--- src/rtl/maq_est_pkg.sv ---
// rtl/maq_est_pkg.sv - shared state encoding and width helper for the multi-channel danger FSM
package maq_est_pkg;

  // Per-channel state encoding.
  typedef enum logic [2:0] {
    INACTIVO = 3'd0,
    REPOSO   = 3'd1,
    SOSPECHA = 3'd2,
    ALARMA   = 3'd3,
    RETENIDA = 3'd4
  } est_t;

  // Persistence counter width: wide enough to hold DEB_CYC.
  function automatic int cnt_w(input int deb_cyc);
    return (deb_cyc < 1) ? 1 : $clog2(deb_cyc + 1);
  endfunction

endpackage

--- src/rtl/maq_est_canal.sv ---
// rtl/maq_est_canal.sv - one alarm channel: persistence filter, latched alarm, ack release
module maq_est_canal
  import maq_est_pkg::*;
#(
  parameter int DEB_CYC = 16
) (
  input  logic clk,
  input  logic rst_n,
  input  logic EN,
  input  logic cond,
  input  logic ack,
  input  logic blink,
  output logic led,
  output logic activo
);

  localparam int CW = cnt_w(DEB_CYC);

  est_t          st_q, st_d;
  logic [CW-1:0] cnt_q, cnt_d;

  // Next-state and persistence counter; EN low dominates everything.
  always_comb begin
    st_d  = st_q;
    cnt_d = cnt_q;
    if (!EN) begin
      st_d  = INACTIVO;
      cnt_d = '0;
    end else begin
      unique case (st_q)
        INACTIVO: begin
          // Enabling only arms the channel; cond is looked at from the next edge.
          st_d  = REPOSO;
          cnt_d = '0;
        end
        REPOSO: begin
          cnt_d = '0;
          if (cond) begin
            if (DEB_CYC == 1) begin
              st_d = ALARMA;
            end else begin
              st_d  = SOSPECHA;
              cnt_d = CW'(1);
            end
          end
        end
        SOSPECHA: begin
          if (!cond) begin
            st_d  = REPOSO;
            cnt_d = '0;
          end else if (cnt_q == CW'(DEB_CYC - 1)) begin
            st_d  = ALARMA;
            cnt_d = '0;
          end else begin
            cnt_d = cnt_q + CW'(1);
          end
        end
        ALARMA: begin
          // ack has no effect while the condition may still be present.
          if (!cond) st_d = RETENIDA;
        end
        RETENIDA: begin
          // A returning condition beats a simultaneous ack.
          if (cond) begin
            st_d = ALARMA;
          end else if (ack) begin
            st_d  = REPOSO;
            cnt_d = '0;
          end
        end
        default: begin
          st_d  = REPOSO;
          cnt_d = '0;
        end
      endcase
    end
  end

  // State and counter registers.
  always_ff @(posedge clk or negedge rst_n) begin
    if (!rst_n) begin
      st_q  <= INACTIVO;
      cnt_q <= '0;
    end else begin
      st_q  <= st_d;
      cnt_q <= cnt_d;
    end
  end

  // Moore outputs decoded from the state register only.
  assign activo = (st_q == ALARMA) || (st_q == RETENIDA);
  assign led    = (st_q == ALARMA) || ((st_q == RETENIDA) && blink);

endmodule

--- src/rtl/maq_est_multi.sv ---
// rtl/maq_est_multi.sv - N-channel danger monitor with alarm summary; blinking held alarms under MAQ_EST_PARPADEO_EN
module maq_est_multi
  import maq_est_pkg::*;
#(
  parameter int N_CANALES = 4,
  parameter int DEB_CYC   = 16,
  parameter int BLINK_DIV = 24
) (
  input  logic                           clk,
  input  logic                           rst_n,
  input  logic                           EN,
  input  logic [N_CANALES-1:0]           temp_alta,
  input  logic [N_CANALES-1:0]           hn,
  input  logic [N_CANALES-1:0]           ack,
  output logic [N_CANALES-1:0]           led_pelig,
  output logic                           alarma_any,
  output logic [$clog2(N_CANALES+1)-1:0] alarma_cnt
);

  localparam int NW = $clog2(N_CANALES + 1);

  logic                 blink;
  logic [N_CANALES-1:0] activo;
  logic [NW-1:0]        cnt_sum;

`ifdef MAQ_EST_PARPADEO_EN
  logic [BLINK_DIV:0] blk_div_q, blk_div_d;

  // Free-running divider; its top bit paces the held-alarm blink.
  always_comb begin
    blk_div_d = blk_div_q + (BLINK_DIV + 1)'(1);
  end

  // Divider register.
  always_ff @(posedge clk or negedge rst_n) begin
    if (!rst_n) blk_div_q <= '0;
    else        blk_div_q <= blk_div_d;
  end

  assign blink = blk_div_q[BLINK_DIV];
`else
  assign blink = 1'b1;
`endif

  for (genvar i = 0; i < N_CANALES; i++) begin : g_canal
    maq_est_canal #(
      .DEB_CYC(DEB_CYC)
    ) u_canal (
      .clk    (clk),
      .rst_n  (rst_n),
      .EN     (EN),
      .cond   (hn[i] & temp_alta[i]),
      .ack    (ack[i]),
      .blink  (blink),
      .led    (led_pelig[i]),
      .activo (activo[i])
    );
  end

  // Count channels holding an alarm (solid state, never blinking).
  always_comb begin
    cnt_sum = '0;
    for (int i = 0; i < N_CANALES; i++) begin
      cnt_sum = cnt_sum + NW'(activo[i]);
    end
  end

  assign alarma_cnt = cnt_sum;
  assign alarma_any = |activo;

endmodule
--- config.mk ---
export PLATFORM = ihp-sg13g2
export DESIGN_NAME = maq_est_multi
export DESIGN_NICKNAME = d
export VERILOG_FILES = /design/src/rtl/maq_est_pkg.sv /design/src/rtl/maq_est_canal.sv /design/src/rtl/maq_est_multi.sv
export SDC_FILE = /design/constraint.sdc
export NUM_CORES = 1
export LEC_CHECK = 0
export ABC_AREA = 1
export ABC_CLOCK_PERIOD_IN_PS = 1300
export BUFFER_PORTS_ARGS = -buffer_cell sg13g2_buf_2
export CAP_MARGIN = 10
export CORE_MARGIN = 20
export CORE_UTILIZATION = 55
export CTS_BUF_LIST = sg13g2_buf_4 sg13g2_buf_8
export CTS_CLUSTER_DIAMETER = 80
export DETAILED_ROUTE_END_ITERATION = 7
export PLACE_DENSITY_LB_ADDON = 0.3
export SYNTH_ARGS = -nofsm -noshare
export SYNTH_HDL_FRONTEND = slang
export SYNTH_SLANG_ARGS = --single-unit
--- constraint.sdc ---
create_clock -name clk -period 1.3 [get_ports clk]
set_clock_uncertainty 0.1 [all_clocks]
set_input_delay 0.065 -clock clk [delete_from_list [all_inputs] [get_ports clk]]
set_output_delay 0.065 -clock clk [all_outputs]
set_load 0.02 [all_outputs]
--- ihp-sg13g2_excerpts/config.mk ---
# From ihp-sg13g2/config.mk (excerpt)
# The design's config.mk overrides what is set with ?=.
export DONT_USE_CELLS += \
sg13g2_lgcp_1 \
sg13g2_sighold \
sg13g2_slgcp_1 \
sg13g2_dfrbp_2
export CORE_MARGIN ?= 17.5
export PLACE_DENSITY ?= 0.65
export MIN_ROUTING_LAYER    ?= Metal2
export MAX_ROUTING_LAYER    ?= Metal5
--- ihp-sg13g2_excerpts/tech.lef ---
# From ihp-sg13g2/lef/sg13g2_tech.lef (excerpt)
LAYER Metal2
  TYPE ROUTING ;
  DIRECTION VERTICAL ;
  PITCH 0.48 ;
  WIDTH 0.20 ;
END Metal2
LAYER Metal3
  TYPE ROUTING ;
  DIRECTION HORIZONTAL ;
  PITCH 0.42 ;
  WIDTH 0.20 ;
END Metal3
LAYER Metal4
  TYPE ROUTING ;
  DIRECTION VERTICAL ;
  PITCH 0.48 ;
  WIDTH 0.20 ;
END Metal4
LAYER Metal5
  TYPE ROUTING ;
  DIRECTION HORIZONTAL ;
  PITCH 0.42 ;
  WIDTH 0.20 ;
END Metal5
# From ihp-sg13g2/lef/sg13g2_stdcell.lef (excerpt)
SITE CoreSite
  CLASS CORE ;
  SIZE 0.48 BY 3.78 ;
END CoreSite
--- ihp-sg13g2_excerpts/setRC.tcl ---
# From ihp-sg13g2/setRC.tcl (excerpt)
# Resistance in kohm and capacitance in pF, per um of wire. Final timing uses extracted values instead.
set_layer_rc -layer Metal2 -resistance 2.53519E-03 -capacitance 1.69121E-04
set_layer_rc -layer Metal3 -resistance 1.54329E-03 -capacitance 1.82832E-04
set_layer_rc -layer Metal4 -resistance 6.31424E-04 -capacitance 1.66454E-04
set_layer_rc -layer Metal5 -resistance 6.84051E-04 -capacitance 8.57431E-05
set_wire_rc -signal -resistance 2.07259E-03 -capacitance 1.73072E-04
set_wire_rc -clock -resistance 2.48603E-03 -capacitance 1.44812E-04
--- ihp-sg13g2_excerpts/cells.lib ---
/* Excerpt of the cell library that the flow read, with its values unchanged. It holds, for a
   selection of cell families, the type with the most total area after synthesis of the first run.
   Some cells of the worst setup path after layout of the first run are included. Some of that
   path's arcs have their delay table, in full. Everything else is left out. */
/* ihp-sg13g2/lib/sg13g2_stdcell_typ_1p20V_25C.lib */
library (sg13g2_stdcell_typ_1p20V_25C) {
  delay_model : table_lookup;
  capacitive_load_unit (1,pf);
  leakage_power_unit : "1pW";
  time_unit : "1ns";
  voltage_unit : "1V";
  nom_temperature : 25;
  nom_voltage : 1.2;
  operating_conditions (sg13g2_stdcell_typ_1p20V_25C) {
    process : 1;
    temperature : 25;
    voltage : 1.2;
  }
  lu_table_template (TIMING_DELAY_7x7ds1) {
    variable_1 : input_net_transition;
    variable_2 : total_output_net_capacitance;
  }
  cell (sg13g2_buf_2) {
    area : 9.072;
    pin (X) {
      direction : "output";
      function : "A";
      timing () {
        related_pin : "A";
        timing_sense : positive_unate;
        timing_type : combinational;
        cell_fall (TIMING_DELAY_7x7ds1) {
          index_1 ("0.0186, 0.0966, 0.174, 0.3294, 0.6408, 1.263, 2.5074");
          index_2 ("0.001, 0.0468, 0.078, 0.1296, 0.216, 0.36, 0.6");
          values ( \
            "0.0610477, 0.122568, 0.157706, 0.215185, 0.311077, 0.470558, 0.736255", \
            "0.0973287, 0.160149, 0.195372, 0.252816, 0.348678, 0.508213, 0.773823", \
            "0.121182, 0.185907, 0.221283, 0.278717, 0.374545, 0.533945, 0.799671", \
            "0.154834, 0.224317, 0.259635, 0.317004, 0.4127, 0.572011, 0.837483", \
            "0.200369, 0.278554, 0.314848, 0.371552, 0.466412, 0.625818, 0.890958", \
            "0.25536, 0.348347, 0.386094, 0.442896, 0.537948, 0.696205, 0.961124", \
            "0.323575, 0.436744, 0.478766, 0.539276, 0.635419, 0.794093, 1.05872" \
          );
        }
      }
    }
    pin (A) {
      direction : "input";
      capacitance : 0.00261926;
    }
  }
  cell (sg13g2_dfrbpq_1) {
    area : 48.9888;
    cell_leakage_power : 510.516;
    pin (Q) {
      direction : "output";
      function : "IQ";
    }
    pin (CLK) {
      direction : "input";
      capacitance : 0.00276968;
    }
    pin (D) {
      direction : "input";
      capacitance : 0.00141962;
    }
    pin (RESET_B) {
      direction : "input";
      capacitance : 0.00508666;
    }
    ff (IQ,IQN) {
      clear : "RESET_B'";
      clocked_on : "CLK";
      next_state : "D";
    }
  }
  cell (sg13g2_inv_1) {
    area : 5.4432;
    cell_leakage_power : 63.0032;
    pin (Y) {
      direction : "output";
      function : "!(A)";
    }
    pin (A) {
      direction : "input";
      capacitance : 0.00286745;
    }
  }
  cell (sg13g2_inv_2) {
    area : 7.2576;
    pin (Y) {
      direction : "output";
      function : "!(A)";
      timing () {
        related_pin : "A";
        timing_sense : negative_unate;
        timing_type : combinational;
        cell_rise (TIMING_DELAY_7x7ds1) {
          index_1 ("0.0186, 0.0966, 0.174, 0.3294, 0.6408, 1.263, 2.5074");
          index_2 ("0.001, 0.0468, 0.078, 0.1296, 0.216, 0.36, 0.6");
          values ( \
            "0.0178818, 0.0843021, 0.127549, 0.198992, 0.318416, 0.517816, 0.849262", \
            "0.0336635, 0.126716, 0.171697, 0.243441, 0.362913, 0.562381, 0.893961", \
            "0.0413265, 0.160105, 0.210484, 0.285225, 0.40538, 0.604393, 0.936297", \
            "0.0504743, 0.212087, 0.275556, 0.362528, 0.490817, 0.692684, 1.02415", \
            "0.0607632, 0.287058, 0.372857, 0.486796, 0.641531, 0.862875, 1.20346", \
            "0.0707555, 0.383972, 0.507, 0.661913, 0.86813, 1.14253, 1.5285", \
            "0.0768273, 0.504002, 0.678295, 0.903117, 1.18919, 1.56176, 2.05379" \
          );
        }
      }
    }
    pin (A) {
      direction : "input";
      capacitance : 0.00567488;
    }
  }
  cell (sg13g2_nand2_1) {
    area : 7.2576;
    cell_leakage_power : 81.2456;
    pin (Y) {
      direction : "output";
      function : "!(A*B)";
      timing () {
        related_pin : "A";
        timing_sense : negative_unate;
        timing_type : combinational;
        cell_rise (TIMING_DELAY_7x7ds1) {
          index_1 ("0.0186, 0.0966, 0.174, 0.3294, 0.6408, 1.263, 2.5074");
          index_2 ("0.001, 0.0234, 0.039, 0.0648, 0.108, 0.18, 0.3");
          values ( \
            "0.022718, 0.0868603, 0.130096, 0.20142, 0.320847, 0.520133, 0.85146", \
            "0.0437056, 0.129513, 0.174291, 0.246105, 0.365471, 0.565524, 0.89649", \
            "0.0541793, 0.163308, 0.213434, 0.287968, 0.407899, 0.606988, 0.938816", \
            "0.0673349, 0.215685, 0.278617, 0.36541, 0.493274, 0.695091, 1.0268", \
            "0.0822709, 0.29173, 0.37664, 0.49014, 0.644312, 0.865312, 1.20561", \
            "0.0964593, 0.388683, 0.511224, 0.665425, 0.871485, 1.1448, 1.53076", \
            "0.10454, 0.507495, 0.681373, 0.905076, 1.19194, 1.56387, 2.05647" \
          );
        }
      }
    }
    pin (A) {
      direction : "input";
      capacitance : 0.00288593;
    }
    pin (B) {
      direction : "input";
      capacitance : 0.00297812;
    }
  }
  cell (sg13g2_nor2_1) {
    area : 7.2576;
    cell_leakage_power : 82.9235;
    pin (Y) {
      direction : "output";
      function : "!(A+B)";
    }
    pin (A) {
      direction : "input";
      capacitance : 0.00304068;
    }
    pin (B) {
      direction : "input";
      capacitance : 0.00291906;
    }
  }
}
### Word-level counts from Yosys, hierarchy flattened

Cells that the tools add are included.
Widths: inputs -> output; s select.

| storage, ports and cells | value |
|---|---|
| logic and storage cells | 140 |
| output and inout port bits | 8 |
| register bits after elaboration | 32 |

| operators by class | value |
|---|---|
| bitwise logic cells | 4 |
| add/sub/neg operators | 7 |
| equal/unequal tests | 48 |
| multiplexer cells | 60 |
| reduce and logical (&&, ||, !) cells | 13 |

Operators by type and width:

| operator | number |
|---|---|
| $mux 5 | 20 |
| $mux 3 | 28 |
| $pmux 5 s4 | 4 |
| $pmux 3 s4 | 4 |
| $ne 3x3->1 const B | 12 |
| $eq 3x2->1 const B | 8 |
| $add 5x1->5 const B | 4 |
| $eq 5x4->1 const B | 4 |
| $ne 4x3->1 const B | 4 |
| $ne 4x4->1 const B | 4 |
| $reduce_and 4->1 | 4 |
| $eq 3x1->1 const B | 4 |
| $eq 3x3->1 const B | 4 |
| $ne 3x2->1 const B | 4 |
| $reduce_and 3->1 | 4 |
| $ne 2x2->1 const B | 4 |
| $and 1x1->1 | 4 |
| $logic_or 1x1->1 | 4 |
| $mux 1 | 4 |
| $reduce_or 4->1 | 1 |
| $add 2x1->3 | 1 |
| $add 3x1->3 | 1 |
| $add 1x1->2 | 1 |

### Longest topological paths before layout

Gate-level depths: netlist of the first run.

| logic depth | value |
|---|---|
| depth in word-level cells | 5 |
| depth in mapped cells | 10 |
| mapped depth without buffers | 10 |

### By module

From an unflattened synthesis of the first run, not the netlist that was laid out.

| second synthesis, totals | value |
|---|---|
| cell total of the unflattened synthesis | 300 |
| area total of the unflattened synthesis | 3799.3 µm² |

By module, submodules not included:

| module | instances | cells an instance | area an instance (µm²) | seq. area each (µm²) |
|---|---|---|---|---|
| maq_est_canal (g_canal[0].u_canal ...) | 3 | 68 | 894.5 | 391.9 |
| maq_est_canal (g_canal[1].u_canal) | 1 | 69 | 909.0 | 391.9 |
| maq_est_multi | 1 | 27 | 206.8 | 0.0 |

### Worst setup path after synthesis of the first run

OpenSTA, ideal clock, no wires.

| timing | value |
|---|---|
| kind | reg2out |
| from | reg g_canal[1].u_canal.st_q[2] |
| to | out alarma_cnt[2] |
| stages on the path, launching flop included | 9 |
| data required time | 1.135 ns |
| setup slack | 0.285 ns |
| arrival time | 0.850 ns |
| path through | dfrbpq_1 inv_2 nor3_1 nor2_1 nand2_1 nand2_1 nand2_1 nand3_1 nor2_1 |

| between the ends | value |
|---|---|
| cells in the longest elaborated chain, start to end | 5 |
| elaborated cells between the ends (all ways) | 6 |
| classes of those cells | add/sub (3); eq/ne (2); reduce/logical (1) |

RTL lines:

| item | line | source |
|---|---|---|
| start: declaration | maq_est_canal.sv:19 | `est_t st_q, st_d;` |
| start signal: assignment | maq_est_canal.sv:85 | `st_q <= st_d;` |
| $eq 3x2->1 or $eq 3x3->1 (tied branches) | maq_est_canal.sv:91 | `assign activo = (st_q == ALARMA) \|\| (st_q == RETENIDA);` |
| $logic_or 1x1->1 (*) | maq_est_canal.sv:91 |  |
| $add 1x1->2 (*) | maq_est_multi.sv:64 | `cnt_sum = cnt_sum + NW'(activo[i]);` |
| $add 2x1->3 (*) | maq_est_multi.sv:64 |  |
| $add 3x1->3 (*) | maq_est_multi.sv:64 |  |
| end: declaration | maq_est_multi.sv:17 | `output logic [$clog2(N_CANALES+1)-1:0] alarma_cnt` |

Every way passes the cells marked *; elsewhere a longest branch is shown, timed or not.

### Worst setup path in the final report of the first run

| timing | value |
|---|---|
| from | reg g_canal[1].u_canal.st_q[2] |
| to | out alarma_cnt[0] |

Same word-level chain as after synthesis.

### Cells and area after synthesis of the first run, for the excerpt's cell types

Cells by type:

| cell | number | area of all instances (µm²) |
|---|---|---|
| dfrbpq_1 | 32 | 1567.6 |
| nand2_1 | 56 | 406.4 |
| inv_1 | 39 | 212.3 |
| nor2_1 | 28 | 203.2 |
| inv_2 | 5 | 36.3 |
| other types (21) | 118 | 1186.4 |
| total | 278 | 3612.3 |

### Worst setup path after layout of the first run, arc by arc

With extracted wires. A load is pins plus wire; the timer also models wire resistance, so a delay can differ from the table's value at that load.

| launch | value |
|---|---|
| kind | reg2out |
| launch clock arrival | 0.2176 ns |

Arc by arc:

| cell | arc | transitions | wire delay to the input (ns) | input transition (ns) | output load (pF) | cell delay (ns) |
|---|---|---|---|---|---|---|
| dfrbpq_2 | CLK -> Q | rise -> fall | 0.0000 | 0.0377 | 0.0101 | 0.1884 |
| inv_2 | A -> Y | fall -> rise | 0.0000 | 0.0292 | 0.0144 | 0.0404 |
| nand3_1 | A -> Y | rise -> fall | 0.0002 | 0.0370 | 0.0208 | 0.1722 |
| inv_1 | A -> Y | fall -> rise | 0.0005 | 0.1896 | 0.0081 | 0.0873 |
| nor2_2 | B -> Y | rise -> fall | 0.0001 | 0.0689 | 0.0132 | 0.0542 |
| nand2_2 | A -> Y | fall -> rise | 0.0002 | 0.0540 | 0.0156 | 0.0534 |
| nand2_2 | A -> Y | rise -> fall | 0.0001 | 0.0475 | 0.0069 | 0.0493 |
| nand2_1 | A -> Y | fall -> rise | 0.0000 | 0.0369 | 0.0091 | 0.0527 |
| nand2_2 | A -> Y | rise -> fall | 0.0001 | 0.0529 | 0.0134 | 0.0665 |
| xnor2_1 | B -> Y | fall -> fall | 0.0003 | 0.0552 | 0.0030 | 0.0953 |
| buf_2 | A -> X | fall -> fall | 0.0000 | 0.0491 | 0.0222 | 0.1037 |

| at the end point | value |
|---|---|
| arrival time | 1.1829 ns |
| data required time | 1.1350 ns |
| setup slack | -0.0479 ns |

==> impl_metrics.yaml, run 1 <==
timing:
  hold_viol: 0
  tightest_slew_ns: 0.258
  slew_viol_final: 0
  rsz0062_at_grt: "true"
  slew_headroom: 0.897
  clock.fmax_ghz: 0.742
  period_share: 1.04
  fin_crit_ns: 1.35
  setup_tns_ns: -0.126
  worst_slack_ns: -0.0479
  drv_fanout: 0
  setup_viol: 3
logic_synthesis:
  avgSynthCellArea_um2: 13.0
  synth_nets: 293
  syn_inst: 278
  synth.distinct_cells: 26
  ys_ff_latch: 32
  netlist_area_um2: 3610
  yosysTopAreaCellShare: 0.434
  yosysSeqAreaShare: 0.434
  synth_top_area_cell: "dfrbpq_1"
  yosys_warnings: 1
  synth.area.top_cells: "dfrbpq_1, nand2_1, nand3_1"
placed_design:
  hpwl_um: 4770
  gp_congestion: 0.471
  placed_area_um2: 3830
  port_buffers: 22
routing:
  drc: 0
  ant_nets: 0
  routed_wl_um: 6590
  dr.pass1.iters: 5
  via_count: 1899
  vias_per_cell: 5.72
  first_iter_violations: 89
  wl_per_cell_um: 19.8
cts:
  h-tree-depth: 3
  cts_tree: "built"
  cts.clk_slew.worst_paths_ns: 0.04
  clock_path_buffers: 2
  clock-root-buffer: "buf_4"
  clock_latency_ns: 0.22
  clkSinkCount: 32
  numCtsBuffers: 9
floorplanning:
  placementRows: 20
  floorplan.initialDensity: 0.593
  die_x_um: 121
  coreArea_um2: 6100
  dieHeight_um: 121
  die_area_um2: 14700
  num_tap_cells: 0
  io-pin-count: 23
grt:
  grt_use_metal4: 0
  grt_overflow: 0
  busiest_layer: "Metal2"
  grt_max_degree: 9
  antenna_found_initial: 0
  grt_use_total: 0.0632
  grt_pass1_vias: 1781
  use_metal3: 0.0851
  grt_pass1_wl_um: 10000
  grt_use_metal2: 0.180
outcome:
  violations: "negative setup slack"
  run_status: "complete, but fails checks"
final_layout:
  mostFrequentLayoutCells: "nand2_1, inv_1, nand3_1"
  area_growth_pct: 16.5
  n_antenna_cell: 0
  finalNetCount: 349
  layout_commonest_cell: "nand2_1"
  fin_area_um2: 4210
  num-fill-cells: 307
  drive_above_1_share: 0.256
setup_path:
  critPathMaxStageDelay_ns: 0.19
  critPathKind: "register to output pin"
  cp_common_cell: "nand2_2"
  worst_ep_arrival_time_ns: 1.18
  startpoint_type: "register"
  cp_slowest_cell: "dfrbpq_2"
  worst_ep_required_time_ns: 1.13
  end_kind: "output pin"
  cp_cell_sequence: "inv_2 > nand3_1 > inv_1 > nor2_2 > nand2_2 > nand2_2 > nand2_1 > nand2_2 > xnor2_1 > buf_2"
  cp_max_fo: 3
power_and_ir_drop:
  p_leak_nw: 138
  power_mw: 2.46
  power_density_nw_per_um2: 584
  vdd_drop_max_uv: 6770
flow_run:
  drv_cap: 0
min_path:
  hp-class: "input port to register"
[worst max-delay path, delay by kind of cell (launching register included)]
| family | cells | cell delay (ns) |
|---|---|---|
| buf+inv | 3 | 0.23 |
| xor+xnor | 1 | 0.10 |
| flops | 1 | 0.19 |
| simple gates | 6 | 0.44 |
[cell families (layout without fill, tap and decap cells)]
kind of cell,count (synthesis),after routing,share of synthesized area
DFF,32,32,0.434
buffers and inverters,51,105,0.0869
AOI/OAI and AO/OA,38,38,0.0979
xor gates and xnor gates,2,2,0.00804
and+or+nand+nor,155,155,0.373
[cell type report]
cell class              instances  area, µm²  share of cell area
flip-flops and latches         32       1580               0.375
multi-input cells             195       1800               0.427
inverters                      46        276              0.0655
clock buffers                   9        131              0.0310
repair buffers                 50        425               0.101
[metal layers]
layer	wire [µm]	up-vias
Metal2	3960	806
Metal4	250	10
Metal5	66	-
Metal1	-	1033
Metal3	2310	50
[where the power goes]
part           internal (mW)  total, mW  switching (mW)
Combinational          0.180      0.475           0.295
Clock                  0.252      0.471           0.218
Sequential              1.45       1.51          0.0624
Total                   1.88       2.46           0.576
[cells in the mapped netlist (all sizes together)]
cell type  number
a21oi          15
a22oi           5
and2            1
and3            1
buf             5
dfrbpq         32
inv            46
nand2          64
nand2b          4
nand3          29
nand3b          4
nand4           3
nor2           30
nor2b           2
nor3           14
nor4            2
o21ai          18
or2             1
xnor2           2
[final timing paths]
path                                               end                   startpoint  slack (ns)  cells after the start
max in group asynchronous  g_canal[3].u_canal.cnt_q[4]                        rst_n        0.45                      3
min                        g_canal[2].u_canal.cnt_q[0]                        hn[2]        0.02                      4
max                                      alarma_cnt[0]   g_canal[1].u_canal.st_q[2]       -0.05                     10
min in group asynchronous   g_canal[3].u_canal.st_q[1]                        rst_n        0.35                      2
max reg2reg                 g_canal[1].u_canal.st_q[1]   g_canal[1].u_canal.st_q[2]        0.02                     11
min reg2reg                g_canal[2].u_canal.cnt_q[4]  g_canal[2].u_canal.cnt_q[4]        0.18                      2
[state kept, by name (all words and copies together) (netlist names)]
name	cells
g_canal.u_canal.cnt_q	20
g_canal.u_canal.st_q	12
[stage by stage]
step                      setup slack (ns)  hold WS, ns  utilization  std cells
after floorplan                      0.285       0.0620            -        278
after global placement               0.145        0.157        0.628        303
after detailed placement             0.107        0.167        0.628        303
after CTS                          0.00130      0.00776        0.670        320
after global routing                -0.172       0.0141        0.690        332
final                              -0.0479       0.0211        0.690        332
[what timing repair did]
action,CTS,global route
setup buffers,7,14
endpoints found under the setup margin,3,11
pin swaps,3,7
gates resized for setup,18,9
hold buffers,1,0
endpoints found under the hold margin,3,0
Power figures use the tool's default switching activity.
==> run 2: changes to the inputs <==
Settings changed: CORE_MARGIN 20 to default, HOLD_SLACK_MARGIN from default to 0.12.
==> run 2 against run 1 <==
  * Critical endpoint is now g_canal[3].u_canal.cnt_q[0]
  * First-iteration DRC count rose by 66%
  * Wire length decreased by 2.8%
  * Die area shrank 8.1%
  * Largest power group unchanged
  * The flow still finishes with violations (negative setup slack)
  * Sequential cell count is the same
  * Cell count rose by 1.8%
==> impl_metrics.yaml, run 2 (same netlist as run 1, synthesis figures left out) <==
outcome:
  run_status: "complete, but fails checks"
  violations: "negative setup slack"
routing:
  wl_per_cell_um: 18.9
  dr.pass1.iters: 4
  routed_wl_um: 6400
  drc: 0
  vias_per_cell: 5.72
  ant_nets: 0
  first_iter_violations: 148
  via_count: 1934
floorplanning:
  placementRows: 21
  dieHeight_um: 116
  floorplan.initialDensity: 0.564
  die_x_um: 116
  coreArea_um2: 6400
  die_area_um2: 13500
  num_tap_cells: 0
  io-pin-count: 23
timing:
  drv_fanout: 0
  hold_slack_ns: 0.120
  setup_viol: 1
  slew_headroom: 0.888
  rsz0062_at_grt: "true"
  tightest_slew_ns: 0.280
  slew_viol_final: 0
  hold_viol: 0
  worst_slack_ns: -0.00511
  period_share: 1.00
  fin_crit_ns: 1.31
  clock.fmax_ghz: 0.766
final_layout:
  finalNetCount: 355
  num-fill-cells: 329
  drive_above_1_share: 0.240
  layout_commonest_cell: "nand2_1"
  multi_input_area_um2: 1790
  area_growth_pct: 20.6
  mostFrequentLayoutCells: "nand2_1, inv_1, nand3_1"
  regMostFlops: "g_canal.u_canal.cnt_q"
  fin_area_um2: 4360
  area.sequential_um2: 1580
  top_regs: "g_canal.u_canal.cnt_q (20), g_canal.u_canal.st_q (12)"
  largest_reg_flops: 20
  n_antenna_cell: 0
  finalNonFillerCells: 338
setup_path:
  critPathKind: "input port to register"
  cp_max_fo: 3
  worst_ep_arrival_time_ns: 1.31
  worst_ep_required_time_ns: 1.30
  end_kind: "register"
  startpoint_type: "input port"
flow_run:
  drv_cap: 0
grt:
  antenna_found_initial: 0
  grt_overflow: 0
  grt_pass1_wl_um: 10400
  grt_use_total: 0.0675
  grt_max_degree: 9
  grt_pass1_vias: 1824
power_and_ir_drop:
  p_clk_frac: 0.192
  power_density_nw_per_um2: 568
  seqPwrFrac: 0.613
  pwr-share-comb: 0.195
  switching_power_mw: 0.574
  internal_power_mw: 1.90
  p_leak_nw: 151
  vdd_drop_max_uv: 7510
  switching_share: 0.232
cts:
  clock-root-buffer: "buf_4"
  cts_tree: "built"
  clkSinkCount: 32
  h-tree-depth: 3
  clock_path_buffers: 2
  numCtsBuffers: 9
  cts.clk_slew.worst_paths_ns: 0.04
  clock_latency_ns: 0.22
placed_design:
  placed_area_um2: 3820
  port_buffers: 22
  dpl.cell_count: 302
  hpwl_um: 4620
  place_worst_setup_slack_ns: 0.105
  gp_congestion: 0.458
min_path:
  hp-class: "input port to register"
==> run 2: cell types whose count changed in the layout (fill, tap and decap cells not counted), sizes merged <==
cell	before	now
dlygate4sd3	1	14
buf	58	51
==> run 2: worst paths after layout <==
path	startpoint	slack (ns)	end	depth (start not counted)
max	hn[3]	-0.005	g_canal[3].u_canal.cnt_q[0]	7
min	EN	0.12	g_canal[0].u_canal.cnt_q[0]	5
max reg2reg	g_canal[0].u_canal.st_q[1]	0.11	g_canal[0].u_canal.cnt_q[3]	7
min reg2reg	g_canal[0].u_canal.cnt_q[4]	0.17	g_canal[0].u_canal.cnt_q[4]	2
max in group asynchronous	rst_n	0.47	g_canal[1].u_canal.cnt_q[1]	3
min in group asynchronous	rst_n	0.34	g_canal[2].u_canal.st_q[0]	2
==> run 2: worst max-delay path, stage by stage <==
cell           delay, ns
dlygate4sd3_1       0.35
buf_2               0.08
nand3_1             0.12
dlygate4sd3_1       0.42
nor4_1              0.16
a21oi_1             0.07
nand2_1             0.05
==> run 2: final cells by class <==
type | count | area share
Clock buffer | 9 | 0.0300
Inverter | 46 | 0.0641
Multi-Input combinational cell | 195 | 0.411
Sequential cell | 32 | 0.363
Timing Repair Buffer | 56 | 0.132
==> run 2: timing repair <==
| item | CTS | global route |
|---|---|---|
| gates resized for setup | 19 | 8 |
| hold endpoints to repair | 17 | 1 |
| endpoints found under the setup margin | 3 | 6 |
| pin swaps | 3 | 11 |
| hold buffers | 15 | 1 |
| setup buffers | 7 | 6 |
==> run 2: power groups by stage <==
stage	combinational (mW)	sequential [mW]	clock (mW)
6_report	0.483	1.52	0.474
5_1_grt	0.533	1.52	0.526
4_1_cts	0.456	1.51	0.489
3_5_place_dp	0.405	1.52	0
3_3_place_gp	0.397	1.52	0
2_1_floorplan	0.289	1.51	0
==> run 2: per-layer routing <==
metal | track usage | wire length [µm] | share of wire
Metal2 | 0.194 | 3750 | 0.59
Metal3 | 0.0900 | 2430 | 0.38
Metal5 | 0 | 0 | 0
Metal4 | 0 | 225 | 0.035
==> run 2: metrics by stage <==
stage	setup TNS, ns	util	power (mW)
after detailed placement	0	0.597	1.92
after floorplan	0	-	1.79
after global placement	0	0.597	1.91
after CTS	0	0.673	2.46
after global routing	-0.243	0.681	2.58
final	-0.00511	0.681	2.47
==> run 3: changes to the inputs <==
Settings changed: ABC_CLOCK_PERIOD_IN_PS 1300 to 1160, CORE_UTILIZATION 55 to 54.
Clock period 1.3 ns to 1.16 ns, I/O delays scaled along.
==> run 3 against run 2 <==
  * The run still ends with negative setup slack unresolved
  * Die area is 1.3% higher
  * Register-to-register slack worse by 0.09 ns
  * Global-route usage is 0.055 points higher
  * Count of clock-buffer cells in the layout stayed put
  * Non-clock buffer count is 23 higher
  * Sequential power is 12% higher
  * Via count is 5.6% higher
  * Core utilization is 2.8 points higher
  * Largest power group unchanged
==> impl_metrics.yaml, run 3 (same netlist as run 1, synthesis figures left out) <==
outcome:
  run_status: "complete, but fails checks"
  violations: "negative setup slack"
timing:
  setup_viol: 13
  clock.fmax_ghz: 0.754
  slew_viol_final: 0
  tightest_slew_ns: 0.253
  setup_tns_ns: -0.826
  drv_fanout: 0
  slew_headroom: 0.899
  hold_viol: 0
  worst_slack_ns: -0.166
  rsz0062_at_grt: "true"
  hold_slack_ns: 0.143
  period_share: 1.14
  fin_crit_ns: 1.33
setup_path:
  cp_cell_sequence: "buf_8 > nand3b_1 > nand2_2 > nand2_2 > nand2_2 > nand2_2 > nand2_2 > nand3_1 > nand2_1 > buf_2"
  cp_top_family: "simple AND/OR/NAND/NOR gates"
  critPathKind: "register to output pin"
  critPathMaxStageDelay_ns: 0.21
  cp_common_cell: "nand2_2"
  cp_slowest_cell: "dfrbpq_2"
  cp_max_fo: 4
  path_buf_inv: 2
  worst_ep_required_time_ns: 1.00
  worst_ep_arrival_time_ns: 1.17
  end_kind: "output pin"
  startpoint_type: "register"
grt:
  antenna_found_initial: 0
  grt_max_degree: 9
  grt_overflow: 0
  grt_use_total: 0.0680
  grt_pass1_vias: 1889
  grt_pass1_wl_um: 10300
floorplanning:
  dieHeight_um: 117
  coreArea_um2: 6440
  die_area_um2: 13600
  floorplan.initialDensity: 0.561
  io-pin-count: 23
  num_tap_cells: 0
  placementRows: 21
  die_x_um: 117
power_and_ir_drop:
  power_density_nw_per_um2: 616
  internal_power_mw: 2.16
  pwr-share-comb: 0.205
  vdd_drop_max_uv: 7930
  p_leak_nw: 146
  switching_power_mw: 0.656
  seqPwrFrac: 0.607
  switching_share: 0.233
  p_clk_frac: 0.188
final_layout:
  mostFrequentLayoutCells: "nand2_1, buf_1, inv_1"
  fin_area_um2: 4570
  layout_commonest_cell: "nand2_1"
  regMostFlops: "g_canal.u_canal.cnt_q"
  num-fill-cells: 309
  drive_above_1_share: 0.280
  n_antenna_cell: 0
  finalNonFillerCells: 361
  largest_reg_flops: 20
  finalNetCount: 378
  multi_input_area_um2: 1820
  area.sequential_um2: 1590
  area_growth_pct: 26.4
  top_regs: "g_canal.u_canal.cnt_q (20), g_canal.u_canal.st_q (12)"
cts:
  clock-root-buffer: "buf_4"
  clock_path_buffers: 2
  numCtsBuffers: 9
  cts.clk_slew.worst_paths_ns: 0.04
  h-tree-depth: 3
  cts_tree: "built"
  clock_latency_ns: 0.22
  clkSinkCount: 32
routing:
  via_count: 2042
  vias_per_cell: 5.66
  first_iter_violations: 164
  wl_metal4_um: 447
  ant_nets: 0
  dr.pass1.iters: 4
  wl_per_cell_um: 19.0
  drc: 0
  routed_wl_um: 6850
  wl_metal2_um: 3940
  wl_metal3_um: 2460
placed_design:
  placed_area_um2: 3910
  gp_congestion: 0.454
  port_buffers: 22
  hpwl_um: 4640
  dpl.cell_count: 315
flow_run:
  drv_cap: 0
min_path:
  hp-class: "input port to register"
run 3: cell count changes in the layout (fill, tap and decap cells not counted), sizes merged:
cell / change
dlygate4sd3: -3
buf: +26
run 3: area by class of cell:
class                           instances  area share
Timing Repair Buffer                   79       0.161
Multi-Input combinational cell        195       0.399
Inverter                               46      0.0632
Sequential cell                        32       0.348
Clock buffer                            9      0.0286
run 3: repair_timing:
action | in CTS | in global routing
cloned | 0 | 0
setup buffers | 6 | 21
hold buffers | 10 | 2
gates resized for setup | 22 | 25
endpoints found under the hold margin | 20 | 3
endpoints found under the setup margin | 4 | 37
pin swaps | 6 | 14
run 3: worst min-delay path: stages:
cell and delay (ns):
buf_2 0.05, nand3b_1 0.09, nand2_1 0.07, nor2_2 0.10, a21oi_1 0.07
run 3: power groups by stage:
stage | Sequential (mW) | Clock (mW) | Combinational (mW)
global placement | 1.70 | 0 | 0.458
detailed placement | 1.70 | 0 | 0.463
global route | 1.71 | 0.591 | 0.642
CTS | 1.70 | 0.550 | 0.511
finish | 1.71 | 0.529 | 0.577
floorplan | 1.69 | 0 | 0.324
run 3: final timing paths:
path	startpoint	to	slack, ns	cells after the start
worst max-delay path	g_canal[0].u_canal.st_q[2]	alarma_cnt[1]	-0.17	10
worst min register to register	g_canal[0].u_canal.cnt_q[4]	g_canal[0].u_canal.cnt_q[4]	0.17	2
worst min-delay path	ack[3]	g_canal[3].u_canal.cnt_q[4]	0.14	5
min in group asynchronous	rst_n	g_canal[2].u_canal.cnt_q[0]	0.32	2
worst max register to register	g_canal[0].u_canal.st_q[2]	g_canal[0].u_canal.cnt_q[1]	0.02	7
max in group asynchronous	rst_n	g_canal[1].u_canal.st_q[0]	0.31	3
run 3: per-stage QoR:
stage / utilization / total power, mW / setup slack (ns)
final: 0.709 / 2.81 / -0.166
after global routing: 0.709 / 2.95 / -0.268
after CTS: 0.670 / 2.76 / -0.133
after detailed placement: 0.608 / 2.16 / 0.0303
after global placement: 0.608 / 2.16 / 0.0346
after floorplan: - / 2.01 / 0.152
run 3: per-layer routing:
layer,vias to the layer above,global-route usage,part of all wire
Metal5,-,0,0
Metal3,74,0.0904,0.36
Metal2,877,0.196,0.58
Metal4,0,0.000349,0.065
Metal1,1091,-,-
